File: config.mk
export PLATFORM = ihp-sg13g2
export DESIGN_NAME = div_unit
export DESIGN_NICKNAME = d
export VERILOG_FILES = /design/src/rtl/div_pkg.sv /design/src/rtl/div_step.sv /design/src/rtl/div_unit.sv
export SDC_FILE = /design/constraint.sdc
export NUM_CORES = 1
export LEC_CHECK = 0
export BUFFER_PORTS_ARGS = -buffer_cell sg13g2_buf_2
export CAP_MARGIN = 20
export CORE_UTILIZATION = 40
export CTS_CLUSTER_SIZE = 5
export DETAILED_ROUTE_END_ITERATION = 10
export SLEW_MARGIN = 20
export SYNTH_ARGS = -nofsm -noshare
export SYNTH_HDL_FRONTEND = slang
export SYNTH_SLANG_ARGS = --single-unit
File: constraint.sdc
create_clock -name clk -period 4.6 [get_ports clk]
set_input_delay 0.92 -clock clk [delete_from_list [all_inputs] [get_ports clk]]
set_output_delay 0.92 -clock clk [all_outputs]
set_load 0.005 [all_outputs]
File: src/rtl/div_pkg.sv
// Shared types and constants for the multicycle signed/unsigned divider.
package div_pkg;

    // Default operand/result width; the divider runs one quotient bit per cycle.
    localparam int unsigned DIV_WIDTH = 32;

    // Width of the iteration counter for the default width.
    localparam int unsigned DIV_CNT_W = $clog2(DIV_WIDTH);

    // Divider control states.
    typedef enum logic [2:0] {
        IDLE = 3'd0,
        RUN  = 3'd1,
        FIX  = 3'd2,
        DONE = 3'd3,
        ZERO = 3'd4
    } div_state_t;

endpackage

File: src/rtl/div_step.sv
// One restoring-division step: shift the next dividend bit into the partial
// remainder, subtract the divisor if it fits, and report the quotient bit.
module div_step
    import div_pkg::*;
#(
    parameter int unsigned WIDTH = DIV_WIDTH
) (
    input  logic [WIDTH-1:0] rem_i,
    input  logic             dvd_msb_i,
    input  logic [WIDTH-1:0] dvs_i,
    output logic [WIDTH-1:0] rem_o,
    output logic             q_o
);

    // The shifted remainder needs WIDTH+1 bits: with a divisor above 2^(WIDTH-1)
    // the remainder can itself exceed half range before the shift.
    logic [WIDTH:0] shifted;
    logic [WIDTH:0] diff;

    // Trial subtraction; keep the difference only when it does not underflow.
    always_comb begin
        shifted = {rem_i, dvd_msb_i};
        diff    = shifted - {1'b0, dvs_i};
        q_o     = (shifted >= {1'b0, dvs_i});
        rem_o   = q_o ? diff[WIDTH-1:0] : shifted[WIDTH-1:0];
    end

endmodule

File: src/rtl/div_unit.sv
// Multicycle integer divider answering the start/done handshake of the control
// unit. Quotient goes to lo_out, remainder to hi_out; a zero divisor finishes
// after one cycle with div_zero. Optional DIVU support: define DIV_UNIT_DIVU_EN
// to add the div_unsigned input.
module div_unit
    import div_pkg::*;
#(
    parameter int unsigned WIDTH = DIV_WIDTH
) (
    input  logic             clk,
    input  logic             reset,
    input  logic [WIDTH-1:0] a_in,
    input  logic [WIDTH-1:0] b_in,
    input  logic             div_start,
`ifdef DIV_UNIT_DIVU_EN
    input  logic             div_unsigned,
`endif
    output logic [WIDTH-1:0] hi_out,
    output logic [WIDTH-1:0] lo_out,
    output logic             div_end,
    output logic             div_zero,
    output logic             busy
);

    localparam int unsigned CNT_W = (WIDTH > 1) ? $clog2(WIDTH) : 1;

    div_state_t       state_q, state_d;
    logic [CNT_W-1:0] cnt_q, cnt_d;
    // dvd_q shifts the dividend out at the top and collects quotient bits at the
    // bottom, so after WIDTH steps it holds the unsigned quotient.
    logic [WIDTH-1:0] dvd_q, dvd_d;
    logic [WIDTH-1:0] dvs_q, dvs_d;
    logic [WIDTH-1:0] rem_q, rem_d;
    logic             sign_q_q, sign_q_d;
    logic             sign_r_q, sign_r_d;
    logic [WIDTH-1:0] hi_q, hi_d;
    logic [WIDTH-1:0] lo_q, lo_d;

    logic             signed_op;
    logic [WIDTH-1:0] step_rem;
    logic             step_q;

`ifdef DIV_UNIT_DIVU_EN
    assign signed_op = ~div_unsigned;
`else
    assign signed_op = 1'b1;
`endif

    div_step #(
        .WIDTH (WIDTH)
    ) u_step (
        .rem_i     (rem_q),
        .dvd_msb_i (dvd_q[WIDTH-1]),
        .dvs_i     (dvs_q),
        .rem_o     (step_rem),
        .q_o       (step_q)
    );

    // State and datapath registers; reset discards any in-flight result.
    always_ff @(posedge clk or posedge reset) begin
        if (reset) begin
            state_q  <= IDLE;
            cnt_q    <= '0;
            dvd_q    <= '0;
            dvs_q    <= '0;
            rem_q    <= '0;
            sign_q_q <= 1'b0;
            sign_r_q <= 1'b0;
            hi_q     <= '0;
            lo_q     <= '0;
        end else begin
            state_q  <= state_d;
            cnt_q    <= cnt_d;
            dvd_q    <= dvd_d;
            dvs_q    <= dvs_d;
            rem_q    <= rem_d;
            sign_q_q <= sign_q_d;
            sign_r_q <= sign_r_d;
            hi_q     <= hi_d;
            lo_q     <= lo_d;
        end
    end

    // Next-state logic: accept in IDLE, iterate in RUN, apply signs in FIX.
    always_comb begin
        state_d  = state_q;
        cnt_d    = cnt_q;
        dvd_d    = dvd_q;
        dvs_d    = dvs_q;
        rem_d    = rem_q;
        sign_q_d = sign_q_q;
        sign_r_d = sign_r_q;
        hi_d     = hi_q;
        lo_d     = lo_q;

        case (state_q)
            IDLE: begin
                if (div_start) begin
                    sign_q_d = signed_op & (a_in[WIDTH-1] ^ b_in[WIDTH-1]);
                    sign_r_d = signed_op & a_in[WIDTH-1];
                    // Magnitudes; the most negative value maps to itself, which
                    // is the correct unsigned magnitude.
                    dvd_d    = (signed_op && a_in[WIDTH-1]) ? -a_in : a_in;
                    dvs_d    = (signed_op && b_in[WIDTH-1]) ? -b_in : b_in;
                    rem_d    = '0;
                    cnt_d    = CNT_W'(WIDTH - 1);
                    state_d  = (b_in == '0) ? ZERO : RUN;
                end
            end
            RUN: begin
                rem_d = step_rem;
                dvd_d = {dvd_q[WIDTH-2:0], step_q};
                if (cnt_q == '0) begin
                    state_d = FIX;
                end else begin
                    cnt_d = cnt_q - 1'b1;
                end
            end
            FIX: begin
                lo_d    = sign_q_q ? -dvd_q : dvd_q;
                hi_d    = sign_r_q ? -rem_q : rem_q;
                state_d = DONE;
            end
            DONE:    state_d = IDLE;
            ZERO:    state_d = IDLE;
            default: state_d = IDLE;
        endcase
    end

    // Handshake outputs decode directly from the registered state.
    always_comb begin
        busy     = (state_q != IDLE);
        div_end  = (state_q == DONE) || (state_q == ZERO);
        div_zero = (state_q == ZERO);
        hi_out   = hi_q;
        lo_out   = lo_q;
    end

endmodule

==> results of run 1 <==
area by class of cell:
cell class	instances	area share
multi-input combinational	1040	0.462
sequential	170	0.365
timing repair buffer	257	0.0925
clock buffer	49	0.0660
inverter	51	0.0122
clock inverter	10	0.00239
registers in the layout, indices dropped and copies added, names as in the netlist:
register and cells:
rem_q 32, state_q 3, dvs_q 32, dvd_q 32
hi_out 32, cnt_q 5, sign_r_q 1, sign_q_q 1
lo_out 32
path summary, 6_finish.rpt:
path,cells after the start,slack (ns),to,from
min in group asynchronous,2,0.89,lo_out[9],reset
max reg2reg,15,1.79,rem_q[4],dvd_q[31]
min reg2reg,2,0.28,hi_out[3],hi_out[3]
max in group asynchronous,7,2.60,hi_out[19],reset
min,2,0.28,hi_out[3],hi_out[3]
max,12,1.72,dvd_q[30],a_in[1]
kinds of logic after synthesis:
family,Yosys count,synth area share
DFF,170,0.415
muxes,5,0.00452
AOI/OAI and AO/OA,322,0.153
and+or+nand+nor,533,0.237
xor gates and xnor gates,180,0.130
buffers and inverters,174,0.0605
per-stage QoR:
step                hold WS [ns]  instances  setup slack [ns]  utilization
floorplan                  0.263       1384             0.582            -
global placement           0.269       1518              1.36        0.433
detailed placement         0.275       1518              1.33        0.433
CTS                        0.283       1577              1.70        0.465
global route               0.298       1577              1.46        0.465
finish                     0.277       1577              1.72        0.465
placed cells by master, fill, tap and decap left out, types with 11 or more instances in the layout:
master    instances
a21oi_1          47
a22oi_1          34
and2_1           15
buf_1           123
buf_16           16
buf_2           134
buf_8            33
dfrbpq_1        170
inv_1            61
nand2_1         173
nand2b_1         51
nand3_1          49
nor2_1           71
nor2b_1          29
nor3_1           32
nor4_1           37
o21ai_1         222
or2_1            18
or3_1            11
or4_1            18
xnor2_1         103
xor2_1           77
worst reg2reg max path: stages (launching register included):
cell and delay (ns):
dfrbpq_1 0.22, nand2b_2 0.15, a221oi_1 0.23, nor4_1 0.13, o21ai_1 0.20, a21oi_2 0.18
a221oi_1 0.18, buf_1 0.21, a21oi_2 0.09, nor4_2 0.16, buf_1 0.22, buf_1 0.21
buf_1 0.21, nor4_1 0.10, xnor2_1 0.10, o21ai_1 0.08
metal layers:
| layer | global-route usage | vias up |
|---|---|---|
| Metal1 | - | 5193 |
| Metal2 | 0.209 | 4511 |
| Metal3 | 0.133 | 199 |
| Metal4 | 0.000774 | 2 |
| Metal5 | 0 | - |
power groups by stage:
stage / sequential, mW / combinational [mW] / clock (mW)
after floorplan: 3.24 / 2.56 / 0
after global placement: 3.49 / 3.13 / 0
after detailed placement: 3.51 / 3.19 / 0
after CTS: 3.50 / 3.21 / 1.55
after global routing: 3.57 / 3.59 / 1.62
final: 3.49 / 3.20 / 1.53
==> summary.md, run 1 <==
| Metric | Value |
|---|---|
| Outcome | `complete, but fails checks` |
| Violated checks | `max-fanout violations` |
| Mapped Cells | `about 1400` |
| HP Class | `reg2reg` |
| CTS max path bufs | `3` |
| Clock-pin slew on the worst setup and hold paths | `roughly 0.030 ns` |
| Worst Skew | `between 0.015 and 0.02 ns` |
| Initial antenna violation count | `0` |
| Register area share after synthesis | `0.415` |
| Diode count | `0` |
| Internal | `between 5 and 6 mW` |
| Clk root buf | `buf_8` |
| Initial Utilization | `0.409` |
| Final setup violation count | `0` |
| Hold buffer count at CTS | `0` |
| Die Y | `roughly 260 um` |
| Crit share post-route | `0.626` |
| Port Buf Inserts | `approximately 130` |
| Nets | `between 1500 and 2000` |
| Yosys Warn Count | `1` |
| Drt wl/cell | `around 27 um` |
| Synth Flop Type | `dfrbpq_1` |
| Worst path max stage delay | `about 0.34 ns` |
| Top cell by count, worst path | `nor4_2` |
| H-tree levels | `5` |
| Worst-Skew Late Latency | `0.38 ns` |
| WS Path Type | `in2reg` |
| #FFs+latches synth | `between 150 and 200` |
| Total track usage | `0.0838` |
| Post-DP HPWL | `roughly 34 mm` |
| First-pass GRT wire length | `around 66 mm` |
| Routability Congestion | `around 0.49` |
| CTS Buf Count | `a little under 50` |
| Static leakage | `~1800 nW` |
| Layout cell share with drive strength beyond 1 | `0.122` |
| Die ar. | `about 67000 um^2` |
| Clock power frac | `0.186` |
| Post-CTS resize count | `0` |
| Tmin final | `2.88 ns` |
| Synth area leader | `dfrbpq_1` |
| Power per cell area | `about 360 nW/um^2` |
| Flop pwr share | `0.424` |
| Synth top area cells | `dfrbpq_1 (42%), o21ai_1 (10%), xnor2_1 (7.5%), nand2_1 (6.3%), xor2_1 (5.6%)` |
| Largest net degree at the start of global routing | `17` |
| CP Launch Type | `primary input` |
| Top Layer Used | `Metal5` |
| DR vias | `slightly below 10000` |
| Max transition margin | `0.854` |
| Clock sinks | `170` |
| Maximum clock frequency | `between 300 and 400 MHz` |
| RSZ-0062 raised after global routing | `no` |
| Worst Path Required | `4.85 ns` |
| Multi-input logic area | `10500 um^2` |
| DRT Metal2 WL | `between 20 and 25 mm` |
| Switching pwr | `2.77 mW` |
| # Post-CTS Setup Buffers | `0` |
| CP Cell Sequence | `buf_2, nor4_2, nand4_1, nor4_2, nand3_1, nor4_2, nand3b_1, or2_1, nor3_1, nor2b_1, mux2_1, nand2b_1` |
| Cell Area, Placed | `21200 um^2` |
| Critical-path top delay cell | `nand3_1` |
| Area of the core | `49000 um^2` |
| Combinational power share | `0.389` |
| Worst-Margin Slew | `between 0.3 and 0.4 ns` |
| Design Power | `8.23 mW` |
| Maximum VDD drop | `9.72 mV` |
| Tap cells | `0` |
| GRT overflow | `0` |
| Average cell area after synthesis | `between 10 and 15 um^2` |
| Die Wd | `259 um` |
| Sw Ratio | `0.337` |
| Residual DRC count | `0` |
| Kind of end point of the critical path | `flip-flop` |
| First-pass iteration count of the detailed router | `5` |
| Worst-path maximum fanout | `6` |
| Io pins | `between 100 and 150` |
| Fin area | `~23000 um^2` |
| Rows | `between 50 and 60` |
| Most frequent cell after synthesis | `o21ai_1` |
| Top cells by count, synth | `o21ai_1 (222), nand2_1 (173), dfrbpq_1 (170), buf_1 (105), xnor2_1 (103)` |
| Crit path DAT | `about 3.1 ns` |
| Top cell type's share of synthesized area | `0.415` |
| TNS Setup | `0 ns` |
| Metal3 WL post-DR | `between 15 and 20 mm` |
| Final slew viol count | `0` |
| Post-DR vias/cell | `between 6 and 7` |
| Post-Syn Nets | `approximately 1500` |
| Vias in the first global route | `9864` |
| Filler instances | `about 3000` |
| Synth cell types | `31` |
| Hold Fails Final Rpt | `0` |
| Metal4 wire len | `about 1.2 mm` |
| Storage cell area | `approximately 8300 um^2` |
| Detail Route Antenna Nets | `0` |
| Iter 0 DRT Violations | `around 470` |
| Post-synthesis cell area | `roughly 20000 um^2` |
| Worst path bufs/invs | `1` |
| CTS tree | `built` |
| Final wirelength | `about 43 mm` |
| Layout area overhead | `13.6%` |
| Max-fanout violation count | `1` |
| Top Family by Delay on Critical Path | `simple AND/OR/NAND/NOR gates` |
| Maxcap violations | `0` |
Power figures use the tool's default switching activity.
==> run 2: changes to the inputs <==
--- a/config.mk
+++ b/config.mk
@@ -5,6 +5,7 @@
 export SDC_FILE = /design/constraint.sdc
 export NUM_CORES = 1
 export LEC_CHECK = 0
+export ABC_AREA = 1
 export BUFFER_PORTS_ARGS = -buffer_cell sg13g2_buf_2
 export CAP_MARGIN = 20
 export CORE_UTILIZATION = 40
==> constraint.sdc (replaced) <==
create_clock -name clk -period 2.5 [get_ports clk]
set_input_delay 0.5 -clock clk [delete_from_list [all_inputs] [get_ports clk]]
set_output_delay 0.5 -clock clk [all_outputs]
set_load 0.005 [all_outputs]
==> run 2 against run 1 <==
  * Via count is 9.0% higher
  * Worst setup slack worse by 2.4 ns
  * Clock skew is 0.015 ns higher
  * Design area is 14% higher
  * The run ends with max-fanout violations, negative setup slack unresolved
  * Critical path depth is 28 higher
  * Largest cell class unchanged
==> summary.md, run 2 <==
| Metric | Value |
|---|---|
| First-pass iteration count of the detailed router | `5 (unchanged)` |
| Clock sinks | `170 (unchanged)` |
| Die Wd | `254 um (-1.9%)` |
| Setup Slack @ Placement | `-0.746 ns (-2.07 ns)` |
| CTS Buf Count | `49 (unchanged)` |
| DR vias | `10800 (+9.0%)` |
| WHS | `0.295 ns (+0.0174 ns)` |
| Layout cell share with drive strength beyond 1 | `0.206 (+0.0839)` |
| Maximum VDD drop | `12.6 mV (+30%)` |
| Average cell area after synthesis | `14.4 um^2 (-0.58%)` |
| Synth Flop Type | `dfrbpq_1` |
| Iter 0 DRT Violations | `470 (-0.21%)` |
| Final worst slack | `-0.674 ns (-2.40 ns)` |
| Design Power | `16.4 mW (+99%)` |
| CTS tree | `built` |
| Synth top area cells | `dfrbpq_1 (43%), xnor2_1 (8.3%), a21oi_1 (8.2%), nand2_1 (7.1%), nor2_1 (7.1%)` |
| Drt wl/cell | `22.9 um (-16%)` |
| Hold Fails Final Rpt | `0 (unchanged)` |
| Detail Route Antenna Nets | `0 (unchanged)` |
| Final wirelength | `45.3 mm (+6.0%)` |
| First-pass GRT wire length | `74.6 mm (+12%)` |
| Fin area | `26100 um^2 (+14%)` |
| Storage cell area | `8340 um^2 (about the same)` |
| Yosys Warn Count | `1 (unchanged)` |
| Clk root buf | `buf_8` |
| Maxcap violations | `0 (unchanged)` |
| Max-fanout violation count | `1 (unchanged)` |
| Initial antenna violation count | `0 (unchanged)` |
| #FFs+latches synth | `170 (unchanged)` |
| Top cells by count, synth | `nand2_1 (187), nor2_1 (187), a21oi_1 (174), dfrbpq_1 (170), xnor2_1 (110)` |
| WS Path Type | `reg2reg` |
| Final slew viol count | `0 (unchanged)` |
| Kind of end point of the critical path | `flip-flop` |
| Post-DR vias/cell | `5.46 (-13%)` |
| Port Buf Inserts | `133 (unchanged)` |
| Worst-Margin Slew | `0.394 ns (+0.0288 ns)` |
| Max transition margin | `0.843 (-0.0115)` |
| Die ar. | `64500 um^2 (-3.9%)` |
| Worst Path Required | `2.77 ns (-2.08 ns)` |
| Routability Congestion | `0.486 (-0.18%)` |
| Nets | `2037 (+25%)` |
| Hold buffer count at CTS | `0 (unchanged)` |
| Most common cell after layout, fill and taps aside | `buf_1` |
| Area of the core | `47100 um^2 (-4.0%)` |
| Synth area leader | `dfrbpq_1` |
| Crit path DAT | `3.44 ns (+0.31 ns)` |
| Largest net degree at the start of global routing | `17 (unchanged)` |
| Io pins | `134 (unchanged)` |
| Die Y | `254 um (-1.9%)` |
| Final setup violation count | `64 (+64)` |
| Maximum clock frequency | `approximately 320 MHz` |
| Diode count | `0 (unchanged)` |
| Top cell by count, worst path | `buf_1` |
| Post-Syn Nets | `1397 (-3.7%)` |
| Total track usage | `0.0971 (+0.0133)` |
| Residual DRC count | `0 (unchanged)` |
| Synth cell types | `32 (+3.2%)` |
| Worst Skew | `0.0326 ns (+0.0154 ns)` |
| RSZ-0062 raised after global routing | `yes` |
| Crit share post-route | `1.27` |
| CTS max path bufs | `3 (unchanged)` |
| Worst path max stage delay | `0.19 ns (-0.15 ns)` |
| CP Launch Type | `flip-flop` |
| GRT overflow | `0 (unchanged)` |
| Tap cells | `0 (unchanged)` |
| Static leakage | `1480 nW (-16%)` |
| Vias in the first global route | `11600 (+18%)` |
| Post-synthesis cell area | `19200 um^2 (-4.5%)` |
| Initial Utilization | `0.407 (-0.00177)` |
| Outcome | `complete, but fails checks` |
| Critical-path top delay cell | `dfrbpq_2` |
| Register area share after synthesis | `0.434 (+0.0194)` |
| H-tree levels | `5 (unchanged)` |
| Violated checks | `max-fanout violations, negative setup slack` |
| Layout area overhead | `35.9%` |
| HP Class | `reg2reg` |
| Filler instances | `2647 (-12%)` |
| Power per cell area | `629 nW/um^2 (+74%)` |
| Multi-input logic area | `9820 um^2 (-6.7%)` |
| Worst-Skew Late Latency | `0.39 ns (about the same)` |
| Mapped Cells | `1330 (-3.9%)` |
| Top cell type's share of synthesized area | `0.434 (+0.0194)` |
| Cell Area, Placed | `22100 um^2 (+3.9%)` |
| Tmin final | `around 3.2 ns` |
| Rows | `57 (-1.7%)` |
| Most frequent cells in the layout | `buf_1 (467), nor2_1 (178), dfrbpq_1 (166)` |
| Post-DP HPWL | `30.9 mm (-9.6%)` |
| Clock-pin slew on the worst setup and hold paths | `0.03 ns (about the same)` |
| Worst-path maximum fanout | `2 (-4)` |
[run 2: power breakdown]
part	switching, mW	total (mW)	internal [mW]
Sequential	0.700	6.38	5.68
Combinational	3.73	7.17	3.44
Clock	0.932	2.85	1.91
Total	5.36	16.4	11.0
[run 2: cell type report]
type                       instances  share of cell area
multi-input combinational        991               0.377
sequential                       170               0.320
timing repair buffer             656               0.219
clock buffer                      49              0.0577
inverter                         102              0.0244
clock inverter                    10             0.00209
[run 2: timing repair]
item | CTS | global route
setup endpoints to repair | 59 | 86
setup buffers | 367 | 62
gates resized for setup | 35 | 79
pin swaps | 47 | 54
[run 2: routing by layer]
layer   vias to the layer above  wire [um]  track usage  part of all wire
Metal3                      278      18600        0.142              0.41
Metal4                        3       2370       0.0111             0.052
Metal1                     5728          -            -                 -
Metal2                     4785      24300        0.248              0.54
Metal5                        -         35            0           0.00077
[run 2: logic make-up (layout without fill, tap and decap cells)]
kind of cell / after synthesis / count (layout) / synth area share
xor+xnor: 150 / 150 / 0.114
simple gates: 525 / 525 / 0.226
compound gates: 316 / 316 / 0.155
buf+inv: 169 / 817 / 0.0716
flops: 170 / 170 / 0.434
[run 2: final timing paths]
| check | depth (start not counted) | slack (ns) | end | from |
|---|---|---|---|---|
| setup reg to reg | 40 | -0.67 | lo_out[3] | dvd_q[2] |
| hold / removal | 2 | 0.29 | hi_out[0] | hi_out[0] |
| setup / recovery | 40 | -0.67 | lo_out[3] | dvd_q[2] |
| hold reg to reg | 2 | 0.29 | hi_out[0] | hi_out[0] |
| min in group asynchronous | 3 | 0.60 | dvd_q[15] | reset |
| max in group asynchronous | 5 | 1.37 | sign_q_q | reset |
[run 2: worst max-delay path, delay by kind of cell (launching register included)]
family	cells	cell delay [ns]
buf+inv	36	2.55
flops	1	0.19
xor+xnor	1	0.13
simple gates	2	0.10
compound gates	1	0.07
[run 2: metrics by stage]
step / util / setup TNS, ns / std cells
floorplan: - / -6.59 / 1330
global placement: 0.469 / -20.65 / 1679
detailed placement: 0.469 / -24.31 / 1679
CTS: 0.565 / -16.62 / 2101
global route: 0.554 / -37.55 / 1978
finish: 0.554 / -20.51 / 1978
==> run 3: changes to the inputs <==
--- a/config.mk
+++ b/config.mk
@@ -5,7 +5,7 @@
 export SDC_FILE = /design/constraint.sdc
 export NUM_CORES = 1
 export LEC_CHECK = 0
-export ABC_AREA = 1
+export ABC_AREA = 0
 export BUFFER_PORTS_ARGS = -buffer_cell sg13g2_buf_2
 export CAP_MARGIN = 20
 export CORE_UTILIZATION = 40
@@ -14,4 +14,5 @@
 export SLEW_MARGIN = 20
 export SYNTH_ARGS = -nofsm -noshare
 export SYNTH_HDL_FRONTEND = slang
+export SYNTH_HIERARCHICAL = 1
 export SYNTH_SLANG_ARGS = --single-unit
==> run 3 against run 2 <==
  * The flow finishes with violations (max-fanout violations)
  * Hold slack lost 0.016 ns
  * Cell count is 6.4% lower
  * Synthesized area rose by 20%
  * Power fell by 3.6%
  * Highest routed layer unchanged
==> summary.md, run 3 <==
| Metric | Value |
|---|---|
| Final setup violation count | `0 (-100%)` |
| Layout cell share with drive strength beyond 1 | `0.129 (-0.0778)` |
| Worst-path maximum fanout | `8 (+6)` |
| Outcome | `complete, but fails checks` |
| First-pass iteration count of the detailed router | `5 (unchanged)` |
| Hold Fails Final Rpt | `0 (unchanged)` |
| Initial antenna violation count | `0 (unchanged)` |
| Power per cell area | `617 nW/um^2 (-2.0%)` |
| Top cell type's share of synthesized area | `0.363 (-0.0710)` |
| Most frequent cell after synthesis | `dfrbpq_1` |
| R2R setup slack | `0.15 ns (+0.82 ns)` |
| Top cells by count, synth | `dfrbpq_1 (170), o21ai_1 (155), nand2_1 (151), inv_1 (106), buf_1 (88)` |
| Clock sinks | `170 (unchanged)` |
| Flop pwr share | `0.399 (+0.010)` |
| Average cell area after synthesis | `14.2 um^2 (-1.2%)` |
| Worst-Skew Late Latency | `0.38 ns (about the same)` |
| Mux contribution to synthesized area | `0.0230 (+0.0230)` |
| Worst-Margin Slew | `0.422 ns (+0.0275 ns)` |
| Worst Skew | `0.00953 ns (-0.0231 ns)` |
| Violated checks | `max-fanout violations` |
| Static leakage | `2020 nW (+36%)` |
| Mapped Cells | `1609 (+21%)` |
| Largest family of logic cells by synthesized area | `simple AND/OR/NAND/NOR gates` |
| Synth top area cells | `dfrbpq_1 (36%), o21ai_1 (6.1%), xnor2_1 (4.8%), nand2_1 (4.8%), xor2_1 (3.9%)` |
| Clock power frac | `0.180 (+0.006)` |
| Crit path DAT | `2.60 ns (-0.84 ns)` |
| Final wirelength | `50.5 mm (+11%)` |
| Largest net degree at the start of global routing | `17 (unchanged)` |
| Port Buf Inserts | `133 (unchanged)` |
| TNS Setup | `0 ns (+20.51 ns)` |
| R2R depth | `15 (-63%)` |
| Combinational power share | `0.421 (-0.016)` |
| Most common cell after layout, fill and taps aside | `buf_1` |
| #FFs+latches synth | `170 (unchanged)` |
| Synth Flop Type | `dfrbpq_1` |
| CTS tree | `built` |
| Area of the core | `56000 um^2 (+19%)` |
| Hold Path Depth | `2 (unchanged)` |
| Nets | `1911 (-6.2%)` |
| Register area share after synthesis | `0.363 (-0.0710)` |
| Compound-Gate Fraction of Synth Area | `0.142 (-0.0125)` |
| Post-DR vias/cell | `6.47 (+19%)` |
| CP Launch Type | `flip-flop` |
| Synth area leader | `dfrbpq_1` |
| GRT overflow | `0 (unchanged)` |
| Hold path startpoint | `lo_out[7]` |
| Hold buffer count at CTS | `0 (unchanged)` |
| Hold Path End | `lo_out[7]` |
| FF-to-FF Start | `dvs_q[12]` |
| Diode count | `0 (unchanged)` |
| Tap cells | `0 (unchanged)` |
| Routability Congestion | `0.499 (+2.7%)` |
| Cell Area, Placed | `24000 um^2 (+8.6%)` |
| Tmin final | `2.35 ns (-0.824 ns)` |
| Initial Utilization | `0.409 (+0.00162)` |
| Io pins | `134 (unchanged)` |
| CTS max path bufs | `3 (unchanged)` |
| Post-DP HPWL | `40.5 mm (+31%)` |
| Post-Syn Nets | `1676 (+20%)` |
| Maximum clock frequency | `426 MHz (+35%)` |
| Drt wl/cell | `27.3 um (+19%)` |
| Die Y | `274 um (+8.0%)` |
| Kind of end point of the critical path | `flip-flop` |
| XOR/XNOR Fraction of Synth Area | `0.0868 (-0.0268)` |
| Final slew viol count | `0 (unchanged)` |
| WS Path Type | `reg2reg` |
| Max-fanout violation count | `1 (unchanged)` |
| Residual DRC count | `0 (unchanged)` |
| HP Class | `reg2reg` |
| Fin area | `25600 um^2 (-1.7%)` |
| Switching pwr | `5.52 mW (+3.0%)` |
| Maxcap violations | `0 (unchanged)` |
| Maximum VDD drop | `12.6 mV (-0.47%)` |
| DR vias | `12000 (+11%)` |
| Die ar. | `75300 um^2 (+17%)` |
| Rows | `62 (+8.8%)` |
| First-pass GRT wire length | `78.6 mm (+5.3%)` |
| Synth cell types | `41 (+28%)` |
| Vias in the first global route | `12200 (+4.6%)` |
| H-tree levels | `5 (unchanged)` |
| Sw Ratio | `0.349 (+0.0222)` |
| Worst Path Required | `2.75 ns (-0.02 ns)` |
| Detail Route Antenna Nets | `0 (unchanged)` |
| Simple-gate share of the synthesized area | `0.293 (+0.0674)` |
| Die Wd | `274 um (+8.0%)` |
| Internal | `10.3 mW (-6.8%)` |
| RR Endpoint | `rem_q[25]` |
| Most frequent cells in the layout | `buf_1 (182), dfrbpq_1 (167), o21ai_1 (155)` |
| Total track usage | `0.0866 (-0.0106)` |
| Max transition margin | `0.832 (-0.0110)` |
| Layout area overhead | `11.9%` |
| CTS Buf Count | `49 (unchanged)` |
| Clk root buf | `buf_8` |
| Clock-pin slew on the worst setup and hold paths | `0.03 ns (about the same)` |
| Crit share post-route | `0.940 (-0.329)` |
| Post-synthesis cell area | `22900 um^2 (+20%)` |
| Core Util, Final | `0.458 (-0.0963)` |
| Yosys Warn Count | `4 (+3)` |
| Iter 0 DRT Violations | `740 (+57%)` |
## run 3: cells by family (layout without fill, tap and decap cells)
| logic type | Yosys count | count (layout) |
|---|---|---|
| buffers and inverters | 248 | 491 |
| AO/OA/AOI/OAI | 326 | 326 |
| flip-flops | 170 | 170 |
| AND/OR/NAND/NOR | 699 | 699 |
| XOR/XNOR | 137 | 137 |
| multiplexers | 29 | 29 |
## run 3: power by group through the flow
stage | Combinational (mW) | Sequential, mW | Clock [mW]
after floorplan | 5.25 | 5.99 | 0
after global placement | 6.43 | 6.30 | 0
after detailed placement | 6.54 | 6.33 | 0
after CTS | 6.57 | 6.31 | 2.87
after global routing | 7.43 | 6.45 | 3.00
final | 6.66 | 6.31 | 2.84
## run 3: final cells by class
class / instances / area [um^2]
clock buffer: 49 / 1500
clock inverter: 10 / 54.4
fill: 3473 / 30400
inverter: 107 / 586
multi-input combinational: 1191 / 12500
sequential: 170 / 8330
timing repair buffer: 325 / 2620
## run 3: what timing repair did
| action | CTS | global route |
|---|---|---|
| endpoints found under the hold margin | 0 | 0 |
| gates resized for setup | 0 | 10 |
| setup endpoints to repair | 0 | 30 |
| setup buffers | 0 | 8 |
## run 3: worst max path at each step
| stage | startpoint | endpoint | slack [ns] | cells after the start |
|---|---|---|---|---|
| after global routing | dvs_q[8] | rem_q[30] | -0.01 | 14 |
| after global placement | dvs_q[11] | rem_q[30] | 0.19 | 14 |
| after detailed placement | dvs_q[11] | rem_q[25] | 0.08 | 14 |
| final | dvs_q[12] | rem_q[25] | 0.15 | 15 |
| after floorplan | reset | cnt_q[0] | 0.32 | 1 |
| after CTS | dvs_q[11] | rem_q[25] | 0.04 | 14 |
## run 3: per-stage QoR
step	hold WS (ns)	worst slack, ns	power (mW)	cells
floorplan	0.260	0.321	11.2	1609
global placement	0.273	0.186	12.7	1785
detailed placement	0.275	0.0771	12.9	1785
CTS	0.283	0.0426	15.7	1844
global route	0.292	-0.0143	16.9	1852
finish	0.278	0.150	15.8	1852
## run 3: metal layers
| metal | up-vias | GRT usage | wire length [um] |
|---|---|---|---|
| Metal4 | 2 | 0.000170 | 1040 |
| Metal3 | 261 | 0.165 | 26900 |
| Metal1 | 6219 | - | - |
| Metal2 | 5503 | 0.182 | 22600 |
| Metal5 | - | 0 | 4 |
## run 3: critical path, stage by stage (launching register included)
cell and delay (ns):
dfrbpq_1 0.22, nor2b_2 0.13, nor4_2 0.22, buf_1 0.13, nand4_1 0.09, a21oi_1 0.12
or4_1 0.16, o21ai_1 0.15, nand4_1 0.07, and4_2 0.21, a21o_2 0.17, buf_2 0.14
nand4_1 0.13, xnor2_1 0.12, a22oi_1 0.09, inv_1 0.06
